## src/rtl/tt3_sweep_capture.sv

```systemverilog
// Exhaustive 3-input truth-table sweeper: drives all eight input codes into an
// attached logic block, samples its synchronised output and compares the code.
module tt3_sweep_capture #(
    parameter int unsigned SETTLE      = 4,
    parameter int unsigned SYNC_STAGES = 2
) (
    input  logic       clk,
    input  logic       rst_n,
    input  logic       start,
    input  logic [7:0] expected,
    output logic [2:0] dut_in,
    input  logic       dut_out,
    output logic       busy,
    output logic       done,
    output logic [7:0] table_out,
    output logic       match
);

    localparam int unsigned CNT_W = $clog2(SETTLE + 1);
    localparam logic [CNT_W-1:0] CNT_LAST = CNT_W'(SETTLE - 1);

    localparam logic [1:0] S_IDLE = 2'd0;
    localparam logic [1:0] S_RUN  = 2'd1;
    localparam logic [1:0] S_DONE = 2'd2;

    // The synchronised output must have caught up with dut_in before it is sampled.
    generate
        if (SETTLE < SYNC_STAGES + 1) begin : g_bad_settle
            $error("tt3_sweep_capture: SETTLE must be >= SYNC_STAGES+1");
        end
        if (SYNC_STAGES > 3) begin : g_bad_sync
            $error("tt3_sweep_capture: SYNC_STAGES must be 0..3");
        end
    endgenerate

    logic out_sync;

    generate
        if (SYNC_STAGES == 0) begin : g_nosync
            assign out_sync = dut_out;
        end else begin : g_sync
            logic [SYNC_STAGES-1:0] sync_q;
            always_ff @(posedge clk or negedge rst_n) begin
                if (!rst_n) begin
                    sync_q <= '0;
                end else begin
                    sync_q <= SYNC_STAGES'({sync_q, dut_out});
                end
            end
            assign out_sync = sync_q[SYNC_STAGES-1];
        end
    endgenerate

    logic [1:0]       state_q,  state_d;
    logic [2:0]       idx_q,    idx_d;
    logic [CNT_W-1:0] cnt_q,    cnt_d;
    logic [7:0]       exp_q,    exp_d;
    logic [7:0]       table_q,  table_d;
    logic [2:0]       dut_in_q, dut_in_d;
    logic             busy_q,   busy_d;
    logic             done_q,   done_d;
    logic             match_q,  match_d;

    always_ff @(posedge clk or negedge rst_n) begin
        if (!rst_n) begin
            state_q  <= S_IDLE;
            idx_q    <= '0;
            cnt_q    <= '0;
            exp_q    <= '0;
            table_q  <= '0;
            dut_in_q <= '0;
            busy_q   <= 1'b0;
            done_q   <= 1'b0;
            match_q  <= 1'b0;
        end else begin
            state_q  <= state_d;
            idx_q    <= idx_d;
            cnt_q    <= cnt_d;
            exp_q    <= exp_d;
            table_q  <= table_d;
            dut_in_q <= dut_in_d;
            busy_q   <= busy_d;
            done_q   <= done_d;
            match_q  <= match_d;
        end
    end

    // Sweep sequencing; dut_in is loaded one cycle ahead so it tracks idx.
    always_comb begin
        state_d  = state_q;
        idx_d    = idx_q;
        cnt_d    = cnt_q;
        exp_d    = exp_q;
        table_d  = table_q;
        dut_in_d = dut_in_q;
        busy_d   = busy_q;
        done_d   = 1'b0;
        match_d  = match_q;

        case (state_q)
            S_IDLE: begin
                if (start) begin
                    exp_d    = expected;
                    table_d  = '0;
                    match_d  = 1'b0;
                    idx_d    = '0;
                    cnt_d    = '0;
                    dut_in_d = '0;
                    busy_d   = 1'b1;
                    state_d  = S_RUN;
                end
            end
            S_RUN: begin
                if (cnt_q == CNT_LAST) begin
                    table_d[3'd7 - idx_q] = out_sync;
                    cnt_d = '0;
                    if (idx_q == 3'd7) begin
                        state_d  = S_DONE;
                        done_d   = 1'b1;
                        match_d  = (table_d == exp_q);
                        dut_in_d = '0;
                    end else begin
                        idx_d    = idx_q + 3'd1;
                        dut_in_d = idx_q + 3'd1;
                    end
                end else begin
                    cnt_d = cnt_q + CNT_W'(1);
                end
            end
            S_DONE: begin
                busy_d  = 1'b0;
                state_d = S_IDLE;
            end
            default: begin
                busy_d  = 1'b0;
                state_d = S_IDLE;
            end
        endcase
    end

    assign dut_in    = dut_in_q;
    assign busy      = busy_q;
    assign done      = done_q;
    assign table_out = table_q;
    assign match     = match_q;

endmodule
```

## config.mk

```make
export PLATFORM = asap7
export DESIGN_NAME = tt3_sweep_capture
export DESIGN_NICKNAME = d
export VERILOG_FILES = /design/src/rtl/tt3_sweep_capture.sv
export SDC_FILE = /design/constraint.sdc
export NUM_CORES = 1
export LEC_CHECK = 0
export BUFFER_PORTS_ARGS = -buffer_cell BUFx2_ASAP7_75t_R
export CAP_MARGIN = 10
export CORE_MARGIN = 1.5
export CORE_UTILIZATION = 45
export CORNER = TC
export DETAILED_ROUTE_END_ITERATION = 7
export PLACE_DENSITY = 0.67
export REMOVE_ABC_BUFFERS = 1
export SKIP_LAST_GASP = 1
export SLEW_MARGIN = 20
export SYNTH_ARGS = -nofsm -noshare
export SYNTH_HDL_FRONTEND = slang
export SYNTH_SLANG_ARGS = --single-unit
```

## constraint.sdc

```tcl
# times in ps, capacitances in fF
create_clock -name clk -period 580 [get_ports clk]
set_input_delay 87 -clock clk [delete_from_list [all_inputs] [get_ports clk]]
set_output_delay 87 -clock clk [all_outputs]
set_load 2 [all_outputs]
```

== Yosys cells after proc, flatten, opt, wreduce, memory -nomap -nowiden ==
Index checks and enable logic that the tools add are counted.

* Add/sub/neg operators: 3
* $mul: 0
* Div/mod/pow operators: 0
* Order comparisons: 2
* Eq/ne operators: 8
* Shifts and indexed selects: 0
* Muxes and demuxes: 28
* Bitwise operators: 1
* Reductions and logical operators: 10

{| class="wikitable"
|+ Operators with widths
! cell !! count
|-
| $mux W3 || 6
|-
| $pmux W3 S2 || 3
|-
| $mux W8 || 2
|-
| $pmux W8 S2 || 1
|-
| $bwmux W8 || 1
|-
| $eq A8 B8 Y1 || 1
|-
| $mux W1 || 8
|-
| $ne A2 B2 Y1 const B || 4
|-
| $reduce_and A4 Y1 || 2
|-
| $add A3 B1 Y3 const B || 2
|-
| $mux W2 || 3
|-
| $reduce_and A2 Y1 || 3
|-
| $reduce_and A3 Y1 || 2
|-
| $lt A3 B4 Y1 const B || 1
|-
| $pmux W1 S2 || 2
|-
| $pmux W2 S2 || 1
|-
| $demux W1 S3 || 1
|-
| $eq A3 B2 Y1 const B || 1
|-
| $eq A3 B3 Y1 const B || 1
|-
| $ge A3 B1 Y1 const B || 1
|-
| $sub A3 B3 Y3 const A || 1
|-
| $eq A2 B1 Y1 const B || 1
|-
| $logic_not A2 Y1 || 1
|-
| $reduce_bool A2 Y1 || 1
|-
| 2 further kinds || 2
|}

* Register bits after elaboration: 32
* Bits in latches: 0
* Memory bits (writable): 0
* Memory bits (read-only): 0
* Bits of input ports: 12
* Output and inout bits: 14
* Logic and storage cells: 62
* Memories kept: 0

== Longest topological paths before layout ==
Gate-level depths: netlist of the first run.

* Depth after elaboration: 10
* Depth in mapped cells: 7

== Worst setup path before layout of the first run ==
OpenSTA, ideal clock, no wires.

* Kind: register to register
* From: register cnt_q[0]
* To: register table_q[2] (netlist: table_out[2])
* Setup time: 27.9 ps
* Data arrival time: 247.4 ps
* Data required time: 552.1 ps
* Path slack: 304.7 ps
* Stages on the path, launching flop included: 6
* Period minus slack after synthesis: 275.3 ps
* Cell sequence: DFFASRHQNx1 > OR4x1 > AO21x1 > OR3x2 > OR4x1 > OAI21x1

* Cells in the longest elaborated chain, start to end: 3

{| class="wikitable"
|+ Ends and longest elaborated chain
! element !! line !! source
|-
| start: declaration || 56 || <nowiki>logic [CNT_W-1:0] cnt_q, cnt_d;</nowiki>
|-
| start signal: assignment || 78 || <nowiki>cnt_q <= cnt_d;</nowiki>
|-
| $eq A3 B2 Y1 || 114 || <nowiki>if (cnt_q == CNT_LAST) begin</nowiki>
|-
| $ne A2 B2 Y1 (no source line) || -- ||
|-
| $reduce_and A3 Y1 (no source line) || -- ||
|-
| end signal: assignment || 80 || <nowiki>table_q <= table_d;</nowiki>
|-
| end: declaration || 58 || <nowiki>logic [7:0] table_q, table_d;</nowiki>
|}

No other way between the ends.
A chain may end at the register's enable or synchronous reset.

== Final worst setup path of the first run ==
Ends and elaborated chain as after synthesis.

==> results of run 1 <==
==> sequential cells by signal, summed over array words and instances, names as in the netlist, 2 cells and up <==
name           cells
cnt_q              3
dut_in             3
exp_q              8
g_sync.sync_q      2
idx_q              3
state_q            2
table_out          8
==> layer usage <==
metal,up-vias,part of all wire
M7,-,0
M6,0,0
M5,0,0.028
M4,17,0.099
M3,80,0.48
M2,924,0.39
M1,646,-
==> power by group through the flow <==
stage               Combinational (mW)  Clock, mW  Sequential, mW
floorplan                        0.155          0           0.125
global placement                 0.182          0           0.129
detailed placement               0.183          0           0.129
CTS                              0.184     0.0415           0.127
global route                     0.193     0.0432           0.129
finish                           0.183     0.0411           0.127
==> per-stage QoR <==
stage | util | hold slack (ps) | cell area, um^2 | worst slack (ps) | cells
floorplan | - | 46.6 | 25.4 | 276 | 194
global placement | 0.533 | 47.2 | 28.8 | 260 | 273
detailed placement | 0.533 | 47.9 | 28.8 | 258 | 273
CTS | 0.547 | 32.4 | 29.5 | 260 | 280
global route | 0.547 | 29.5 | 29.5 | 250 | 280
finish | 0.547 | 33.5 | 29.5 | 259 | 280
==> cells in the mapped netlist <==
cell type	count
NOR2x2	1
NAND2x1	4
OR3x1	6
BUFx2	5
NOR2x1	13
AND3x1	9
AND2x2	4
AO21x1	24
OAI21x1	4
INVx1	22
OA21x2	6
OR2x2	2
XOR2x2	1
AND4x1	7
AO32x1	1
INVx2	2
DFFASRHQNx1	32
XNOR2x1	2
OAI22x1	3
BUFx3	1
TIEHIx1	1
OR3x2	2
OR4x1	5
BUFx6f	2
OA211x2	2
AOI21x1	5
XNOR2x2	5
==> worst paths after layout <==
check                                    to             start  depth (start not counted)
max reg2reg                    table_out[2]          cnt_q[0]                          5
max                            table_out[2]          cnt_q[0]                          5
min                        g_sync.sync_q[0]           dut_out                          1
min in group asynchronous         dut_in[2]             rst_n                          1
min reg2reg                g_sync.sync_q[1]  g_sync.sync_q[0]                          1
max in group asynchronous             match             rst_n                          1
==> cell families after synthesis <==
family | synth area share
buf+inv | 0.0736
simple gates | 0.198
other cells | 0.00177
xor+xnor | 0.0530
flops | 0.490
compound gates | 0.184
==> cell type report <==
| type | count | area, um^2 | area share |
|---|---|---|---|
| inverters | 24 | 1.08 | 0.0366 |
| flip-flops and latches | 32 | 12.1 | 0.411 |
| tie cells | 32 | 1.40 | 0.0475 |
| repair buffers | 25 | 1.82 | 0.0618 |
| clock buffers | 7 | 0.714 | 0.0242 |
| multi-input cells | 106 | 10.8 | 0.365 |
| well taps | 54 | 1.57 | 0.0534 |
==> results.cfg, run 1 <==
[yosys]
yosys_warnings = 1
yosysTopAreaCell = DFFASRHQNx1
ys_ff_latch = 32
netlist_top_cells_area = DFFASRHQNx1 49%, AO21x1 8.5%, NOR2x1 4.6%, INVx1 3.9%, XNOR2x2 3.2%
syn_area_per_cell_um2 = 0.145
synth_top_area_frac = 0.490
yosysSeqAreaShare = 0.490
ys_types = 27
syn_area_um2 = 24.8
syn-instance-count = 171

[run]
max_cap_violations = 0

[timing]
fin_crit_ps = 321
hold_viol = 0
fin_worst_skew_ps = 4.14
slew_viol_final = 0
worst-slew-pin-transition_ps = 166
tns_ps = 0
max_freq_ghz = 3.11
max-slew-margin-rel = 0.482
timing.final.crit_share = 0.554
rsz0062_at_grt = false
setup_violations = 0

[clocking]
cts.path.max_buffers = 2
postCtsSetupBuffers = 0
htree_num_levels = 2
cts_resized = 0
root_buffer = BUFx2
clk_latency_ps = 50
tritoncts = done
postCtsHoldBufs = 0
clock-sinks = 32
clk_pin_slew_ps = 29
cts_made_buffers = 5

[route]
wl_m4_um = 43
antenna_left = 0
drt_iter0_markers = 36
drc_errors = 0
first_pass_iters = 3
num_vias = 1667
m2Wirelength_um = 168
wl_m3_um = 209
drt-total-wl_um = 434
wl_per_cell_um = 1.55
avgViaCountPerCell = 5.95

[die]
core-area_um2 = 53.9
start_util = 0.459
num_io_pins = 26
die_h_um = 10.4
num_rows = 27
fp.dieW_um = 10.4
die_area_um2 = 109

[global_routing]
grt_usage = 0.0514
grt_max_degree = 33
gr-usage-m3 = 0.100
m4_usage = 0.0246
grt_pass1_vias = 1566
grt_overflow_total = 0
grt-busiest-layer = M2
grt_pass1_wl_um = 722
use_m2 = 0.112

[power]
p_int_uw = 208
power.net_switching_uw = 142
pwr-share-comb = 0.521
powerDensity_nw_per_um2 = 11900
p_total_uw = 350
pwr-share-seq = 0.361
switching_share = 0.405
peakVddDrop_mv = 2.19
p_leak_nw = 18.2
pwr-share-clk = 0.117

[critical_path]
r2r_setup_slack_ps = 259
end_kind = flop
slowest_stage = DFFASRHQNx1
slowest_delay_ps = 84
path_cells = OR4x1 > AO21x1 > OR3x2 > OR4x1 > OAI21x1
path_max_fanout = 12
path_class = reg2reg
cp-start-kind = flop
cp.arrival_ps = 353
cp.required_ps = 611
crit_family = simple AND/OR/NAND/NOR gates
path_buf_inv = 0
path_common_cell = OR4x1

[placement]
portBuffers = 25
dp_hpwl_um = 322
routabilityCongestion = 0.502

[layout]
layout_common_cells = 32 x DFFASRHQNx1, 32 x TIEHIx1, 30 x BUFx2
fillCellCount = 312
drive_gt1_frac = 0.252
nets = 238
n_antenna_cell = 0
area_growth_pct = 19.1

[outcome]
status = finished clean

[worst_hold_path]
min_path_type = in2reg
Power figures use the tool's default switching activity.
==> inputs of run 2 (changes only) <==
clock period = 320 ps   (was 580 ps; I/O delays follow)
==> run 2 against run 1 <==
  * Worst setup slack got worse by 230 ps
  * Non-clock buffer count increased by 7
  * Register-to-register slack lost 230 ps
  * Final area rose by 2.0%
  * Cell count rose by 2.5%
  * Sequential power rose by 74%
  * Fmax up 8.6%
  * Die area unchanged
  * Global-route usage grew 0.17 points
  * Via count grew 2.7%
  * Clock skew rose by 0.12 ps
  * Critical path type unchanged
  * Worst hold slack worse by 22 ps
==> results.cfg, run 2 (synthesis results as in run 1) <==
[clocking]
htree_num_levels = 2
clock-sinks = 32
tritoncts = done
root_buffer = BUFx2
clk_latency_ps = 50
postCtsSetupBuffers = 0
cts_made_buffers = 5
clk_pin_slew_ps = 29
cts.path.max_buffers = 2
postCtsHoldBufs = 1
cts_resized = 0

[placement]
place_ws_ps = 30.5
routabilityCongestion = 0.508
placed_cells = 279
placed_cell_area_um2 = 29.3
dp_hpwl_um = 344
portBuffers = 25

[critical_path]
cp-start-kind = flop
path_max_fanout = 11
cp.required_ps = 353
path_cells = INVx2 > AND3x1 > OA21x2 > XNOR2x1 > AND4x1 > AO32x1
path_class = reg2reg
end_kind = flop
slowest_delay_ps = 102
cp.arrival_ps = 329
slowest_stage = DFFASRHQNx1

[timing]
slew_viol_final = 0
tns_ps = 0
setup_ws_ps = 24.3
rsz0062_at_grt = false
max-slew-margin-rel = 0.563
fin_worst_skew_ps = 4.26
fin_crit_ps = 296
hold_viol = 0
max_freq_ghz = 3.38
timing.final.crit_share = 0.924
worst-slew-pin-transition_ps = 140
setup_violations = 0

[die]
num_io_pins = 26
num_rows = 27
start_util = 0.459
fp.dieW_um = 10.4
die_area_um2 = 109
core-area_um2 = 53.9
die_h_um = 10.4

[route]
wl_m4_um = 40
drt_iter0_markers = 37
wl_per_cell_um = 1.62
wl_m3_um = 224
drt-total-wl_um = 465
m2Wirelength_um = 188
drc_errors = 0
num_vias = 1712
avgViaCountPerCell = 5.97
first_pass_iters = 3
routed.top_layer = M5
antenna_left = 0

[global_routing]
grt_usage = 0.0531
grt_pass1_wl_um = 753
grt_overflow_total = 0
grt_pass1_vias = 1646
grt_max_degree = 33

[layout]
drive_gt1_frac = 0.275
n_antenna_cell = 0
nets = 245
layout_common_cells = 32 x DFFASRHQNx1, 32 x TIEHIx1, 31 x BUFx2
fin_area_um2 = 30.1
area_growth_pct = 21.5
fillCellCount = 314
instances_no_fill = 287

[outcome]
status = finished clean

[power]
p_leak_nw = 19.1
powerDensity_nw_per_um2 = 21700
p_total_uw = 653
peakVddDrop_mv = 4.55

[worst_hold_path]
min_path_type = in2reg

[run]
max_cap_violations = 0
run 2: metrics by stage:
stage	hold slack [ps]	utilization
2_1_floorplan	26.8	-
3_3_place_gp	47.0	0.543
3_5_place_dp	47.6	0.543
4_1_cts	10.3	0.558
5_1_grt	7.21	0.558
6_report	11.1	0.558
run 2: power by group:
group	switching, mW	internal [mW]	leakage (nW)
sequential	0.0491	0.172	5.34
combinational	0.177	0.181	12.9
clock	0.0375	0.0367	0.819
run 2: worst paths after layout:
check / end / slack, ps / startpoint / cells after the start
hold / removal: g_sync.sync_q[0] / 11 / dut_out / 2
hold reg to reg: g_sync.sync_q[1] / 46 / g_sync.sync_q[0] / 1
setup / recovery: match / 24 / idx_q[1] / 6
setup reg to reg: match / 24 / idx_q[1] / 6
min in group asynchronous: done / 18 / rst_n / 1
max in group asynchronous: exp_q[3] / 270 / rst_n / 1
run 2: layout make-up:
type / count / area, um^2 / area share
Sequential cell: 32 / 12.1 / 0.403
Tie cell: 32 / 1.40 / 0.0465
Tap cell: 54 / 1.57 / 0.0524
Timing Repair Buffer: 32 / 2.42 / 0.0805
Clock buffer: 7 / 0.714 / 0.0238
Multi-Input combinational cell: 106 / 10.8 / 0.358
Inverter: 24 / 1.08 / 0.0359
run 2: critical path: cells and delay by family (launching register included):
family	cells	cell delay, ps
and+or+nand+nor	2	69
DFF	1	102
AOI/OAI and AO/OA	2	52
xor gates and xnor gates	1	21
buffers and inverters	1	32
run 2: layer usage:
layer  GRT usage  up-vias
M1             -      659
M2         0.117      961
M3         0.103       76
M4        0.0239       16
M5        0.0160        0
M6             0        0
M7             0        -
